File: config.mk
export PLATFORM = asap7
export DESIGN_NAME = draw_health_bar_flat
export DESIGN_NICKNAME = d
export VERILOG_FILES = /design/src/rtl/draw_health_bar_pkg.sv /design/src/rtl/vga_if.sv /design/src/rtl/delay.sv /design/src/rtl/draw_health_bar_fsm.sv /design/src/rtl/draw_health_bar.sv /design/src/flat_wrapper.sv
export SDC_FILE = /design/constraint.sdc
export NUM_CORES = 1
export LEC_CHECK = 0
export BUFFER_PORTS_ARGS = -buffer_cell BUFx4_ASAP7_75t_R
export CAP_MARGIN = 20
export CORE_MARGIN = 3
export CORE_UTILIZATION = 60
export CORNER = BC
export CTS_CLUSTER_DIAMETER = 25
export DETAILED_ROUTE_END_ITERATION = 8
export GPL_ROUTABILITY_DRIVEN = 0
export PLACE_DENSITY = 0.93
export REMOVE_ABC_BUFFERS = 1
export SLEW_MARGIN = 5
export SYNTH_ARGS = -nofsm -noshare
export SYNTH_HDL_FRONTEND = slang
export SYNTH_SLANG_ARGS = --single-unit
File: constraint.sdc
# times in ps, capacitances in fF
create_clock -name clk -period 425 [get_ports clk]
set_input_delay 21.25 -clock clk [delete_from_list [all_inputs] [get_ports clk]]
set_output_delay 21.25 -clock clk [all_outputs]
set_load 0.5 [all_outputs]
File: src/rtl/draw_health_bar_pkg.sv
// health_pkg: shared types and constants for the health HUD.
//   health_state_t : player health FSM states
//   vga_t          : one pixel of VGA timing + colour, packed (38 bits)
//   KEY_COLOUR     : icon ROM colour treated as transparent
//   BLANK_COLOUR   : colour forced during blanking
// Optional: HEALTH_GHOST_ICONS_EN adds dim_rgb() for lost-heart icons.
package health_pkg;

  typedef enum logic [1:0] {IDLE, ALIVE, INVULN, DEAD} health_state_t;

  localparam logic [11:0] KEY_COLOUR   = 12'h000;
  localparam logic [11:0] BLANK_COLOUR = 12'h888;

  typedef struct packed {
    logic [10:0] vcount;
    logic        vsync;
    logic        vblnk;
    logic [10:0] hcount;
    logic        hsync;
    logic        hblnk;
    logic [11:0] rgb;
  } vga_t;

  localparam int VGA_W = $bits(vga_t);

`ifdef HEALTH_GHOST_ICONS_EN
  // Halve each 4-bit channel.
  function automatic logic [11:0] dim_rgb(input logic [11:0] c);
    return {1'b0, c[11:9], 1'b0, c[7:5], 1'b0, c[3:1]};
  endfunction
`endif

endpackage

File: src/rtl/vga_if.sv
// vga_if: VGA timing + colour bundle passed along the draw chain.
//   modport in  : consumer side
//   modport out : producer side
interface vga_if;
  logic [10:0] vcount;
  logic        vsync;
  logic        vblnk;
  logic [10:0] hcount;
  logic        hsync;
  logic        hblnk;
  logic [11:0] rgb;

  modport in  (input  vcount, vsync, vblnk, hcount, hsync, hblnk, rgb);
  modport out (output vcount, vsync, vblnk, hcount, hsync, hblnk, rgb);
endinterface

File: src/rtl/delay.sv
// delay: fixed-latency register pipeline.
//   clk, rst : clock, synchronous active-high reset (clears all stages)
//   din      : WIDTH-bit input
//   dout     : din delayed by CLK_DEL clocks
module delay #(
  parameter int WIDTH   = 38,
  parameter int CLK_DEL = 2
) (
  input  logic             clk,
  input  logic             rst,
  input  logic [WIDTH-1:0] din,
  output logic [WIDTH-1:0] dout
);

  logic [CLK_DEL-1:0][WIDTH-1:0] pipe_q;

  always_ff @(posedge clk) begin
    if (rst) begin
      pipe_q <= '0;
    end else begin
      pipe_q[0] <= din;
      for (int i = 1; i < CLK_DEL; i++) pipe_q[i] <= pipe_q[i-1];
    end
  end

  assign dout = pipe_q[CLK_DEL-1];

endmodule

File: src/rtl/draw_health_bar_fsm.sv
// health_fsm: player health, damage/heal handling, invulnerability window.
//   clk, rst   : clock, synchronous active-high reset
//   start_game : level, low forces IDLE
//   hit, heal  : single-cycle requests
//   frame_tick : one pulse per frame, paces the blink window
//   health     : current health
//   dead       : high in DEAD
//   visible    : icons shown this cycle (blink gating)
//   state      : current FSM state
module health_fsm
  import health_pkg::*;
#(
  parameter int MAX_HEALTH   = 5,
  parameter int INIT_HEALTH  = 3,
  parameter int BLINK_FRAMES = 90,
  parameter int BLINK_LOG2   = 3
) (
  input  logic          clk,
  input  logic          rst,
  input  logic          start_game,
  input  logic          hit,
  input  logic          heal,
  input  logic          frame_tick,
  output logic [3:0]    health,
  output logic          dead,
  output logic          visible,
  output health_state_t state
);

  // Counter must hold BLINK_FRAMES and also own the blink bit.
  localparam int CW  = $clog2(BLINK_FRAMES + 1);
  localparam int BW  = (CW > BLINK_LOG2 + 1) ? CW : BLINK_LOG2 + 1;
  localparam logic [3:0]    MAX_H   = 4'(MAX_HEALTH);
  localparam logic [3:0]    INIT_H  = 4'(INIT_HEALTH);
  localparam logic [BW-1:0] BLINK_N = BW'(BLINK_FRAMES);

  health_state_t state_q;
  logic [3:0]    health_q;
  logic [BW-1:0] blink_q;
  logic          dead_q;
  logic [3:0]    healed;

  assign healed = (health_q == MAX_H) ? health_q : health_q + 4'd1;

  always_ff @(posedge clk) begin
    if (rst) begin
      state_q  <= IDLE;
      health_q <= '0;
      blink_q  <= '0;
      dead_q   <= 1'b0;
    end else if (!start_game) begin
      // Game stopped: health is kept for display until the next start.
      state_q <= IDLE;
      blink_q <= '0;
      dead_q  <= 1'b0;
    end else begin
      case (state_q)
        IDLE: begin
          state_q  <= ALIVE;
          health_q <= INIT_H;
        end
        ALIVE: begin
          if (hit) begin
            health_q <= health_q - 4'd1;
            if (health_q == 4'd1) begin
              state_q <= DEAD;
              dead_q  <= 1'b1;
            end else begin
              state_q <= INVULN;
              blink_q <= BLINK_N;
            end
          end else if (heal) begin
            health_q <= healed;
          end
        end
        INVULN: begin
          if (heal) health_q <= healed;
          if (frame_tick) begin
            blink_q <= blink_q - 1'b1;
            if (blink_q == BW'(1)) state_q <= ALIVE;
          end
        end
        DEAD: ;
        default: state_q <= IDLE;
      endcase
    end
  end

  assign health  = health_q;
  assign dead    = dead_q;
  assign state   = state_q;
  assign visible = (state_q == ALIVE) || ((state_q == INVULN) && !blink_q[BLINK_LOG2]);

endmodule

File: src/rtl/draw_health_bar.sv
// draw_health_bar: HUD layer drawing up to MAX_HEALTH heart icons.
//   clk, rst    : pixel clock, synchronous active-high reset
//   start_game  : level, game running
//   en          : draw enable (health logic runs regardless)
//   hit, heal   : single-cycle damage / heal requests
//   rgb_pixel   : icon ROM data, 1 clk after pixel_addr
//   pixel_addr  : icon ROM address {row, col}
//   health,dead : player status
//   in, out     : VGA stream, out = in delayed 3 clk with icons overlaid
// Optional: define HEALTH_GHOST_ICONS_EN to draw lost hearts dimmed.
module draw_health_bar
  import health_pkg::*;
#(
  parameter int XPOS         = 800,
  parameter int YPOS         = 16,
  parameter int ICON_LOG2    = 6,
  parameter int MAX_HEALTH   = 5,
  parameter int INIT_HEALTH  = 3,
  parameter int BLINK_FRAMES = 90,
  parameter int BLINK_LOG2   = 3
) (
  input  logic                   clk,
  input  logic                   rst,
  input  logic                   start_game,
  input  logic                   en,
  input  logic                   hit,
  input  logic                   heal,
  input  logic [11:0]            rgb_pixel,
  output logic [2*ICON_LOG2-1:0] pixel_addr,
  output logic [3:0]             health,
  output logic                   dead,
  vga_if.in                      in,
  vga_if.out                     out
);

  localparam logic [10:0] X_LO = 11'(XPOS);
  localparam logic [10:0] X_HI = 11'(XPOS + (MAX_HEALTH << ICON_LOG2));
  localparam logic [10:0] Y_LO = 11'(YPOS);
  localparam logic [10:0] Y_HI = 11'(YPOS + (1 << ICON_LOG2));

  // Geometry on the raw input pixel
  logic [10:0]          hrel;
  logic [ICON_LOG2-1:0] vrel_lo;
  logic                 in_slot;
  logic [3:0]           slot;

  assign hrel    = in.hcount - X_LO;
  assign vrel_lo = ICON_LOG2'(in.vcount - Y_LO);
  assign in_slot = (in.vcount >= Y_LO) && (in.vcount < Y_HI) &&
                   (in.hcount >= X_LO) && (in.hcount < X_HI);
  assign slot    = 4'(hrel >> ICON_LOG2);

  // Slot info travels alongside the ROM access (stages 1 and 2)
  logic       in_slot_q1, in_slot_q2;
  logic [3:0] slot_q1, slot_q2;

  always_ff @(posedge clk) begin
    if (rst) begin
      pixel_addr <= '0;
      in_slot_q1 <= 1'b0;
      in_slot_q2 <= 1'b0;
      slot_q1    <= '0;
      slot_q2    <= '0;
    end else begin
      if (in_slot) pixel_addr <= {vrel_lo, hrel[ICON_LOG2-1:0]};
      in_slot_q1 <= in_slot;
      slot_q1    <= slot;
      in_slot_q2 <= in_slot_q1;
      slot_q2    <= slot_q1;
    end
  end

  // Frame tick on vblnk rising edge
  logic vblnk_q, frame_tick;

  always_ff @(posedge clk) begin
    if (rst) vblnk_q <= 1'b0;
    else     vblnk_q <= in.vblnk;
  end

  assign frame_tick = in.vblnk && !vblnk_q;

  health_state_t state;
  logic          visible;

  health_fsm #(
    .MAX_HEALTH  (MAX_HEALTH),
    .INIT_HEALTH (INIT_HEALTH),
    .BLINK_FRAMES(BLINK_FRAMES),
    .BLINK_LOG2  (BLINK_LOG2)
  ) u_fsm (
    .clk       (clk),
    .rst       (rst),
    .start_game(start_game),
    .hit       (hit),
    .heal      (heal),
    .frame_tick(frame_tick),
    .health    (health),
    .dead      (dead),
    .visible   (visible),
    .state     (state)
  );

  // Timing + incoming colour delayed to line up with rgb_pixel
  vga_t pix_in, pix_dly, out_q;

  assign pix_in = '{vcount: in.vcount, vsync: in.vsync, vblnk: in.vblnk,
                    hcount: in.hcount, hsync: in.hsync, hblnk: in.hblnk,
                    rgb: in.rgb};

  delay #(.WIDTH(VGA_W), .CLK_DEL(2)) u_delay (
    .clk (clk),
    .rst (rst),
    .din (pix_in),
    .dout(pix_dly)
  );

  logic [11:0] rgb_d;

  always_comb begin
    rgb_d = pix_dly.rgb;
    if (pix_dly.vblnk || pix_dly.hblnk) begin
      rgb_d = BLANK_COLOUR;
    end else if (en && (state != IDLE) && in_slot_q2 && visible &&
                 (rgb_pixel != KEY_COLOUR)) begin
      if (slot_q2 < health) rgb_d = rgb_pixel;
`ifdef HEALTH_GHOST_ICONS_EN
      else                  rgb_d = dim_rgb(rgb_pixel);
`endif
    end
  end

  always_ff @(posedge clk) begin
    if (rst) begin
      out_q <= '0;
    end else begin
      out_q     <= pix_dly;
      out_q.rgb <= rgb_d;
    end
  end

  assign out.vcount = out_q.vcount;
  assign out.vsync  = out_q.vsync;
  assign out.vblnk  = out_q.vblnk;
  assign out.hcount = out_q.hcount;
  assign out.hsync  = out_q.hsync;
  assign out.hblnk  = out_q.hblnk;
  assign out.rgb    = out_q.rgb;

endmodule
File: src/flat_wrapper.sv
// flat-port wrapper written by rule: the top's interface ports become plain ports
module draw_health_bar_flat import health_pkg::*;
#(
  parameter int XPOS         = 800,
  parameter int YPOS         = 16,
  parameter int ICON_LOG2    = 6,
  parameter int MAX_HEALTH   = 5,
  parameter int INIT_HEALTH  = 3,
  parameter int BLINK_FRAMES = 90,
  parameter int BLINK_LOG2   = 3
)
  (clk, rst, start_game, en, hit, heal, rgb_pixel, pixel_addr, health, dead, in_vcount, in_vsync, in_vblnk, in_hcount, in_hsync, in_hblnk, in_rgb, out_vcount, out_vsync, out_vblnk, out_hcount, out_hsync, out_hblnk, out_rgb);
  vga_if in_i ();
  vga_if out_i ();
  input  logic clk;
  input  logic rst;
  input  logic start_game;
  input  logic en;
  input  logic hit;
  input  logic heal;
  input  logic [11:0] rgb_pixel;
  output logic [2*ICON_LOG2-1:0] pixel_addr;
  output logic [3:0] health;
  output logic dead;
  input wire logic [$bits(in_i.vcount)-1:0] in_vcount;
  input wire logic [$bits(in_i.vsync)-1:0] in_vsync;
  input wire logic [$bits(in_i.vblnk)-1:0] in_vblnk;
  input wire logic [$bits(in_i.hcount)-1:0] in_hcount;
  input wire logic [$bits(in_i.hsync)-1:0] in_hsync;
  input wire logic [$bits(in_i.hblnk)-1:0] in_hblnk;
  input wire logic [$bits(in_i.rgb)-1:0] in_rgb;
  output wire logic [$bits(out_i.vcount)-1:0] out_vcount;
  output wire logic [$bits(out_i.vsync)-1:0] out_vsync;
  output wire logic [$bits(out_i.vblnk)-1:0] out_vblnk;
  output wire logic [$bits(out_i.hcount)-1:0] out_hcount;
  output wire logic [$bits(out_i.hsync)-1:0] out_hsync;
  output wire logic [$bits(out_i.hblnk)-1:0] out_hblnk;
  output wire logic [$bits(out_i.rgb)-1:0] out_rgb;
  assign in_i.vcount = in_vcount;
  assign in_i.vsync = in_vsync;
  assign in_i.vblnk = in_vblnk;
  assign in_i.hcount = in_hcount;
  assign in_i.hsync = in_hsync;
  assign in_i.hblnk = in_hblnk;
  assign in_i.rgb = in_rgb;
  assign out_vcount = out_i.vcount;
  assign out_vsync = out_i.vsync;
  assign out_vblnk = out_i.vblnk;
  assign out_hcount = out_i.hcount;
  assign out_hsync = out_i.hsync;
  assign out_hblnk = out_i.hblnk;
  assign out_rgb = out_i.rgb;
  draw_health_bar #(.XPOS(XPOS), .YPOS(YPOS), .ICON_LOG2(ICON_LOG2), .MAX_HEALTH(MAX_HEALTH), .INIT_HEALTH(INIT_HEALTH), .BLINK_FRAMES(BLINK_FRAMES), .BLINK_LOG2(BLINK_LOG2)) u_core (.clk(clk), .rst(rst), .start_game(start_game), .en(en), .hit(hit), .heal(heal), .rgb_pixel(rgb_pixel), .pixel_addr(pixel_addr), .health(health), .dead(dead), .in(in_i), .out(out_i));
endmodule
Word level (Yosys, flattened, before mapping) --
Cells that the tools add are included.
Cells by class: multiplexer cells 16, bitwise gates (word level) 1, add/sub/neg operators 5, reductions and logical operators 24, order comparisons 5, eq/ne operators 9
Operator list (number):
- 2-to-1 mux 12 bit | 3
- 2-to-1 mux 7 bit | 3
- case mux 7 bit (2 select lines) | 1
- 2-to-1 mux 4 bit | 3
- case mux 4 bit (3 select lines) | 1
- nonzero test 12 bit | 1
- greater-or-equal comparator 11 x 10 -> 1 bit, second input constant | 1
- greater-or-equal comparator 11 x 5 -> 1 bit, second input constant | 1
- < comparator 11 bit, second input constant | 1
- < comparator 11 x 7 -> 1 bit, second input constant | 1
- subtractor 10 bit, second input constant | 1
- logical AND 1 bit | 9
- AND reduction 4 bit | 2
- equality test 7 x 1 -> 1 bit, second input constant | 1
- subtractor 7 x 1 -> 7 bit, second input constant | 1
- 2-to-1 mux 2 bit | 3
- != test 2 bit, second input constant | 3
- case mux 2 bit (3 select lines) | 1
- subtractor 6 x 5 -> 6 bit, second input constant | 1
- adder 4 x 1 -> 4 bit, second input constant | 1
- equality test 4 x 1 -> 1 bit, second input constant | 1
- equality test 4 x 3 -> 1 bit, second input constant | 1
- < comparator 4 bit | 1
- nonzero test 2 bit | 2
- 13 further kinds | 16
Word-level totals: word-level logic and storage cells 80, input port bits 56, register bits after elaboration 151, output and inout bits 55

Logic depth before layout (Yosys ltp) --
Gate-level depths: netlist of run 1.
depth in word-level cells 7, gate-level depth with buffers 8, depth with buffers taken out 5

Cells and area by module --
Synthesis of run 1 repeated with hierarchy kept, for this count alone.
Unflattened totals: cells, all modules 617, area total of the unflattened synthesis 85.147 um^2
By module, submodules not included:
- delay | area each 35.969 um^2, times used 1, cells each 237, sequential area each 22.162 um^2
- draw_health_bar | area each 35.152 um^2, times used 1, cells each 263, sequential area each 17.788 um^2
- health_fsm | area each 14.026 um^2, times used 1, cells each 117, sequential area each 4.082 um^2

Worst setup path after synthesis of run 1 --
No wires, ideal clock.
kind flip-flop to flip-flop, start reg u_core.u_fsm.health_q[2] (netlist: u_core.u_fsm.health[2]), end reg u_core.out.rgb[7] (netlist name), data arrival time 197.2 ps, path buffers 1, clock period less this slack 207.3 ps, cell stages (with the launch flop) 6, data required time 414.9 ps, library setup time 10.1 ps, path slack 217.7 ps, path through DFFHQNx1 -> OA211x2 -> OR5x1 -> BUFx6f -> OR5x1 -> OA211x2
Between the ends: word-level cells in the longest chain between the ends 4
RTL lines:
- start, declared | line draw_health_bar_fsm.sv:38 | logic [3:0] health_q;
- start signal, assigned | line draw_health_bar_fsm.sv:64 | health_q <= health_q - 4'd1;
- start signal, assigned | line draw_health_bar_fsm.sv:73 | health_q <= healed;
- start signal, assigned | line draw_health_bar_fsm.sv:77 | if (heal) health_q <= healed;
- < comparator 4 bit | line draw_health_bar.sv:126 | if (slot_q2 < health) rgb_d = rgb_pixel;
- 2-to-1 mux 12 bit | line draw_health_bar.sv:126
- 2-to-1 mux 12 bit | line draw_health_bar.sv:124 | end else if (en && (state != IDLE) && in_slot_q2 && visible &&
- 2-to-1 mux 12 bit | line draw_health_bar.sv:122 | if (pix_dly.vblnk || pix_dly.hblnk) begin
No other way between the ends. A chain may end at the register's enable or synchronous reset.

Final worst setup path of run 1 --
start reg u_core.u_fsm.health_q[0] (netlist: u_core.u_fsm.health[0]), end reg u_core.out.rgb[0] (netlist name)
Between the ends: word-level cells in the longest chain between the ends 3
RTL lines (line):
- < comparator 4 bit | draw_health_bar.sv:126
- 2-to-1 mux 12 bit | draw_health_bar.sv:126
- 2-to-1 mux 12 bit | draw_health_bar.sv:124
No other way between the ends.

==> flow_summary.ini, run 1 <==
[yosys]
ys_types = 35
ys_async_sr_fraction = 0
synthXorXnorAreaFrac = 0.0126
synth-seq-area-share = 0.564
yosys.area_share.adder = 0
synth-simple-area-share = 0.230
synth_compound_area_frac = 0.115
syn_avg_cell_area_um2 = 0.145
synth_area_um2 = 77.5
synthFlopType = DFFHQNx1
ys_ff_latch = 150
syn_inst = 534
yosys_warnings = 1
synth_comb_area_leader = simple AND/OR/NAND/NOR gates

[setup_path]
r2r-start = u_core.u_fsm.health[0]
crit_required_ps = 483
crit_arrival_ps = 305
cp_max_fo = 13
cp_slowest_cell = DFFHQNx1
r2r_slack_ps = 178
r2r_cells = 5
rr_endpoint = u_core.out.rgb[0]
crit_path_end_kind = flip-flop
worstSetupPathType = flip-flop to flip-flop
max_stage_delay_ps = 62
start_kind = flip-flop
crit_chain = INVx2, AO32x1, AOI211x1, NOR3x1, OA211x2

[placed_design]
hpwl_um = 1100
port_buffers = 110
pre_cts_ws_ps = 179

[sta]
period_share = 0.581
slew_headroom = 0.485
finalSetupTns_ps = 0
worst_pin_slew_ps = 165
max_freq_mhz = 4050
finalMaxSlewViolations = 0
rsz0062_at_grt = false
fin_skew_ps = 3.83
setup_ws_ps = 178
min_period_ps = 247
hold_violations = 0
setup_viol = 0

[cts]
postCtsResizedCells = 0
ctsHoldBuffers = 93
clkLatencyLatePin_ps = 61
clkTransAtPathRegs_ps = 12
cts-root-buf = BUFx4
tritoncts = done
ctsHtreeMaxLevel = 4
cts_buffers = 17
postCtsSetupRepairBufs = 0
clk_path_buf_depth = 2
cts_sinks = 150

[drt]
viasPerCell = 6.28
drtPass1Iterations = 4
highest_layer = M5
num_vias = 5260
drt_first_iter_violations = 226
wirelength_um = 1710
wl_per_cell_um = 2.04
ant_nets = 0
m2_length_um = 529
wl_m4_um = 238
drc_errors = 0
route.m3.wl_um = 838

[min_path]
hold_path.class = primary input to flip-flop
hold_depth = 3
min_from = rgb_pixel[5]
hold-path-endpoint = u_core.out.rgb[5]

[finish]
final_util = 0.811
n_antenna_cell = 0
drive_above_1_share = 0.475
area_growth_pct = 31.4
fillCellCount = 446
fin_nets = 798

[grt]
grt_pass1_vias = 5069
grt-ovfl-total = 0
grt_usage = 0.0666
grt_pass1_wl_um = 2540
grt_max_degree = 54

[power_and_ir_drop]
ir_drop_mv = 4.87
p_per_area_mw_per_mm2 = 11800
total_power_w = 0.00120
leakage_nw = 63.4

[floorplanning]
rows = 41
start_util = 0.617
die_area_um2 = 302
io_pins = 111
core_area_um2 = 126
die_y_um = 17.4
die_w_um = 17.4

[outcome]
outcome = completed

[flow_run]
drv_cap = 0
-- worst max path at each step --
stage / start / end / cells after the start
final: u_core.u_fsm.health[0] / u_core.out.rgb[0] / 5
after global routing: u_core.u_fsm.health[0] / u_core.out.rgb[5] / 5
after CTS: u_core.u_fsm.health[0] / u_core.out.rgb[0] / 5
after detailed placement: u_core.u_fsm.health[0] / u_core.out.rgb[0] / 5
after global placement: u_core.u_fsm.health[0] / u_core.out.rgb[2] / 5
after floorplan: u_core.u_fsm.health[0] / u_core.out.rgb[0] / 5
-- routing by layer --
layer | track usage | up-vias
M7 | 0 | -
M5 | 0.0304 | 0
M1 | - | 2131
M4 | 0.0484 | 86
M6 | 0 | 0
M2 | 0.112 | 2712
M3 | 0.137 | 331
-- flip-flops by register name (all words and copies together), names as in the netlist --
signal / cells
u_core.u_fsm.health: 4
u_core.out.hcount: 11
u_core.pixel_addr: 12
u_core.u_fsm.state: 2
u_core.slot_q1: 4
u_core.out.vcount: 11
u_core.u_delay.pipe_q: 38
u_core.u_fsm.dead: 1
u_core.u_fsm.blink_q: 7
u_core.out.hsync: 1
u_core.in_slot_q1: 1
u_core.out.hblnk: 1
u_core.slot_q2: 4
u_core.out.vblnk: 1
u_core.out.vsync: 1
u_core.out.rgb: 12
u_core.u_delay.dout: 38
u_core.in_slot_q2: 1
-- stage by stage --
| stage | cells | area (um^2) | hold WS, ps |
|---|---|---|---|
| floorplan | 503 | 75.0 | 16.0 |
| global placement | 697 | 88.7 | 32.9 |
| detailed placement | 697 | 88.7 | 33.0 |
| CTS | 822 | 101 | 0.223 |
| global route | 837 | 102 | 0.246 |
| finish | 837 | 102 | 2.59 |
-- placed cells by master (no fill, tap or decap), types with 3 or more instances in the layout --
| cell | count |
|---|---|
| OR5x1 | 4 |
| BUFx4 | 111 |
| AND4x1 | 7 |
| INVx5 | 4 |
| AOI21x1 | 5 |
| NAND2x1 | 22 |
| AO21x1 | 8 |
| INVx1 | 75 |
| OA21x2 | 15 |
| AND2x2 | 48 |
| OR4x1 | 15 |
| NOR3x1 | 3 |
| XOR2x2 | 4 |
| BUFx10 | 16 |
| NOR2x1 | 72 |
| AOI211x1 | 4 |
| INVx3 | 3 |
| AO221x1 | 3 |
| INVx2 | 3 |
| OR3x1 | 9 |
| BUFx2 | 111 |
| DFFHQNx1 | 150 |
| AND3x1 | 8 |
| OA211x2 | 32 |
-- Yosys cell counts, types with 4 or more instances --
cell type	instances	area share
NAND2x1	22	0.025
OR3x1	9	0.010
AOI211x1	4	0.0090
BUFx3	4	0.0045
AND2x2	48	0.054
OR5x1	4	0.0060
XOR2x2	4	0.0083
INVx1	75	0.042
AOI21x1	5	0.0075
OR4x1	15	0.020
NOR2x1	72	0.081
OA21x2	15	0.020
BUFx2	24	0.023
AND3x1	8	0.0090
AND4x1	7	0.0092
OA211x2	32	0.048
DFFHQNx1	150	0.56
AO21x1	8	0.0090
-- kinds of logic after synthesis --
kind of cell | Yosys count
flip-flops | 150
AO/OA/AOI/OAI | 75
buffers and inverters | 109
XOR/XNOR | 6
AND/OR/NAND/NOR | 194
-- worst max-delay path, delay by kind of cell (launching register included) --
family | cells | cell delay (ps)
AOI/OAI and AO/OA | 3 | 109
buffers and inverters | 1 | 18
DFF | 1 | 62
and+or+nand+nor | 1 | 51
-- cell type report --
class                           instances  area, um^2  area share
Clock buffer                           24        4.49      0.0441
Clock inverter                          8       0.744     0.00730
Inverter                               78        3.46      0.0339
Multi-Input combinational cell        275        27.8       0.273
Sequential cell                       150        43.7       0.429
Tap cell                               82        2.39      0.0235
Timing Repair Buffer                  220        19.3       0.189
-- where the power goes --
part	internal (W)	switching (W)
registers	0.000552	0.0000123
logic	0.0000699	0.0000504
clock network	0.000301	0.000215
total	0.000924	0.000278
No activity file was read; power rests on OpenSTA's default activity.
==> run 2, diff against run 1 <==
CORE_UTILIZATION = 56   (was 60)
PLACE_DENSITY = 0.88   (was 0.93)
clock period = 255 ps   (was 425 ps; I/O delays follow)
==> run 2 against run 1 <==
Die area is 4.6% higher. Routed wire length is 0.12% higher. Fmax is 9.0% higher. Critical endpoint is now u_core.out.rgb[3]. Largest power group is now the clock network. Highest routed layer unchanged.
==> flow_summary.ini, run 2 (same netlist as run 1, synthesis figures left out) <==
[outcome]
outcome = completed

[setup_path]
crit_required_ps = 307
crit_arrival_ps = 279
crit_path_end_kind = flip-flop
cp_common_cell = OA211x2
start_kind = flip-flop
max_stage_delay_ps = 60
crit_chain = OA211x2, OR5x1, NOR3x1, OA211x2
cp_max_fo = 13
worstSetupPathType = flip-flop to flip-flop
cp_slowest_cell = OR5x1

[drt]
ant_nets = 0
wl_per_cell_um = 1.94
drtPass1Iterations = 4
drt_first_iter_violations = 162
viasPerCell = 6.01
drc_errors = 0
num_vias = 5297
wirelength_um = 1710

[floorplanning]
rows = 42
start_util = 0.583
die_w_um = 17.8
io_pins = 111
core_area_um2 = 133
die_area_um2 = 316
die_y_um = 17.8

[sta]
max_freq_mhz = 4410
rsz0062_at_grt = false
setup_ws_ps = 28.5
period_share = 0.888
fin_skew_ps = 4.78
setup_viol = 0
finalSetupTns_ps = 0
slew_headroom = 0.543
hold_violations = 0
worst_pin_slew_ps = 146
finalMaxSlewViolations = 0
min_period_ps = 227

[cts]
cts_buffers = 17
postCtsResizedCells = 0
cts-root-buf = BUFx4
tritoncts = done
clkTransAtPathRegs_ps = 11
clkLatencyLatePin_ps = 64
ctsHtreeMaxLevel = 4
cts_sinks = 150
clk_path_buf_depth = 2

[power_and_ir_drop]
p_per_area_mw_per_mm2 = 21000
total_power_w = 0.00224
leakage_nw = 67.6
ir_drop_mv = 8.80

[finish]
final_cells = 882
drive_above_1_share = 0.504
final_common_cell = DFFHQNx1
fillCellCount = 483
most-common-layout-cells = 150 x DFFHQNx1, 148 x BUFx2, 111 x BUFx4
n_antenna_cell = 0
fin_nets = 842
area_growth_pct = 37.8

[grt]
grt_usage = 0.0660
grt_pass1_wl_um = 2680
grt-ovfl-total = 0
grt_max_degree = 74
grt_pass1_vias = 5389

[placed_design]
port_buffers = 110
dp.cells = 704
hpwl_um = 1100
pre_cts_ws_ps = 28.1

[min_path]
hold_path.class = primary input to flip-flop

[flow_run]
drv_cap = 0
[run 2: changes by cell type in the layout (fill, tap and decap cells not counted), sizes merged]
cell / before / now
BUF: 244 / 291
INV: 86 / 82
[run 2: worst paths after layout]
path	from	to	slack, ps	depth (start not counted)
worst max register to register	u_core.u_fsm.health[2]	u_core.out.rgb[3]	28	4
worst min-delay path	in_rgb[2]	u_core.u_delay.pipe_q[2]	3	5
worst max-delay path	u_core.u_fsm.health[2]	u_core.out.rgb[3]	28	4
worst min register to register	u_core.u_delay.pipe_q[19]	u_core.u_delay.dout[19]	27	1
[run 2: where the power goes]
| part | internal [W] | switching [W] |
|---|---|---|
| sequential | 0.000921 | 0.0000188 |
| combinational | 0.000129 | 0.0000891 |
| clock | 0.000726 | 0.000358 |
| total | 0.00178 | 0.000466 |
[run 2: what timing repair did]
action / 4_1_cts / 5_1_grt
hold buffers: 142 / 5
endpoints found under the hold margin: 76 / 5
setup buffers: 0 / 0
[run 2: layout make-up]
type	count	area, um^2	share of cell area
Clock buffer	27	6.36	0.0595
Inverter	78	3.46	0.0324
Timing Repair Buffer	264	22.7	0.212
Sequential cell	150	43.7	0.410
Clock inverter	4	0.379	0.00355
Tap cell	84	2.45	0.0229
Multi-Input combinational cell	275	27.8	0.260
[run 2: worst max-delay path: cells and delay by family, from the launching register on]
kind             cells  cell delay, ps
AO/OA/AOI/OAI        2              66
AND/OR/NAND/NOR      2             100
flip-flops           1              51
[run 2: stage by stage]
stage / util / hold WS [ps] / instance area [um^2]
after floorplan: - / 7.48 / 75.0
after global placement: 0.672 / 32.4 / 89.4
after detailed placement: 0.672 / 32.5 / 89.4
after CTS: 0.801 / 0.400 / 106
after global routing: 0.804 / 0.554 / 107
final: 0.804 / 2.99 / 107
[run 2: layer usage]
layer  part of all wire  GRT usage  wire length [um]
M6                    0          0                 0
M3                 0.48      0.134               828
M4                 0.15     0.0481               249
M2                 0.32      0.117               555
M7                    0          0                 0
M5                0.044     0.0242                76
==> run 3, diff against run 2 <==
CORE_UTILIZATION = 35   (was 56)
PLACE_DENSITY = 0.63   (was 0.88)
==> run 3 against run 2 <==
Sequential cell count is the same. Worst hold slack got worse by 0.49 ps. Setup slack lost 19 ps. Die area is 38% higher. Fmax shrank 7.8%. Sequential power barely moved. Design area down 0.11%. Global-route usage fell by 2.0 points. Critical endpoint is now u_core.out.rgb[8]. Largest power group is now registers.
==> flow_summary.ini, run 3 (same netlist as run 1, synthesis figures left out) <==
[finish]
multi_input_area_um2 = 27.8
fin_area_um2 = 107
seqCellArea_um2 = 43.7
fin_nets = 845
most-common-layout-cells = 150 x BUFx2, 150 x DFFHQNx1, 111 x BUFx4
n_antenna_cell = 0
area_growth_pct = 37.7
drive_above_1_share = 0.505
fillCellCount = 989

[setup_path]
worstSetupPathType = flip-flop to flip-flop
crit_arrival_ps = 304
cp_max_fo = 13
critical_path.n_buffers_inverters = 1
max_stage_delay_ps = 61
start_kind = flip-flop
crit_path_end_kind = flip-flop
crit_required_ps = 313
cp_top_family = compound AO/OA/AOI/OAI gates
crit_chain = INVx2, AO32x1, AOI211x1, NOR3x1, OA211x2
cp_slowest_cell = DFFHQNx1

[sta]
finalSetupTns_ps = 0
hold_violations = 0
min_period_ps = 246
slew_headroom = 0.478
max_freq_mhz = 4070
hold_ws_ps = 2.50
setup_viol = 0
rsz0062_at_grt = false
worst_pin_slew_ps = 167
finalMaxSlewViolations = 0
fin_skew_ps = 7.07
period_share = 0.963

[drt]
ant_nets = 0
drtPass1Iterations = 4
drc_errors = 0
viasPerCell = 5.78
route.m3.wl_um = 769
wirelength_um = 1620
num_vias = 5248
drt_first_iter_violations = 152
wl_per_cell_um = 1.78
wl_m4_um = 241
m2_length_um = 531

[grt]
grt_usage = 0.0456
grt_max_degree = 74
grt_pass1_vias = 5204
grt_pass1_wl_um = 2520
grt-ovfl-total = 0

[cts]
cts-root-buf = BUFx4
clk_path_buf_depth = 2
tritoncts = done
postCtsSetupRepairBufs = 0
ctsHtreeMaxLevel = 4
clkLatencyLatePin_ps = 64
cts_sinks = 150
postCtsResizedCells = 0
cts_buffers = 17
clkTransAtPathRegs_ps = 13

[power_and_ir_drop]
p_per_area_mw_per_mm2 = 19400
ir_drop_mv = 6.39
leakage_nw = 66.4

[floorplanning]
rows = 54
die_w_um = 20.9
io_pins = 111
die_y_um = 20.9
die_area_um2 = 436
start_util = 0.358
core_area_um2 = 217

[placed_design]
post_dp_cell_area_um2 = 90.0
hpwl_um = 1160
port_buffers = 110

[min_path]
hold_path.class = primary input to flip-flop

[flow_run]
drv_cap = 0

[outcome]
outcome = completed
## run 3: path summary, 6_finish.rpt
check / startpoint / endpoint / slack (ps) / cells after the start
worst max-delay path: u_core.u_fsm.health[0] / u_core.out.rgb[8] / 9 / 5
worst max register to register: u_core.u_fsm.health[0] / u_core.out.rgb[8] / 9 / 5
worst min-delay path: in_vcount[6] / u_core.u_delay.pipe_q[33] / 3 / 5
worst min register to register: u_core.u_delay.pipe_q[24] / u_core.u_delay.dout[24] / 30 / 1
## run 3: worst register-to-register path, stage delays in order, from the launching register on
cell and delay [ps]:
DFFHQNx1 61, INVx2 18, AO32x1 28, AOI211x1 47, NOR3x1 51, OA211x2 38
## run 3: power breakdown
part | total, W | switching, W | internal (W) | leakage [nW]
Sequential | 0.000937 | 0.0000175 | 0.000920 | 24.4
Combinational | 0.000217 | 0.0000881 | 0.000129 | 36.8
Clock | 0.000919 | 0.000381 | 0.000539 | 5.21
Total | 0.00207 | 0.000486 | 0.00159 | 66.4
## run 3: cell type report
class | instances | area share
Sequential cell | 150 | 0.410
Multi-Input combinational cell | 275 | 0.260
Timing Repair Buffer | 267 | 0.214
Clock buffer | 21 | 0.0430
Inverter | 78 | 0.0324
Tap cell | 108 | 0.0295
Clock inverter | 9 | 0.0109
## run 3: layer usage
layer | GRT usage | up-vias | part of all wire
M7 | 0 | - | 0
M6 | 0 | 0 | 0
M5 | 0.0173 | 0 | 0.045
M4 | 0.0380 | 63 | 0.15
M3 | 0.0894 | 279 | 0.48
M2 | 0.0793 | 2682 | 0.33
M1 | - | 2224 | -
## run 3: per-stage QoR
stage	util	total power (W)	std cells	setup WS, ps
2_1_floorplan	-	0.00105	503	30.1
3_3_place_gp	0.416	0.00113	728	13.5
3_5_place_dp	0.416	0.00113	728	6.75
4_1_cts	0.489	0.00208	898	12.5
5_1_grt	0.493	0.00212	908	3.11
6_report	0.493	0.00207	908	9.43
## run 3: what timing repair did
action / CTS / global route
hold endpoints to repair: 76 / 32
setup endpoints to repair: 0 / 4
hold buffers: 140 / 10
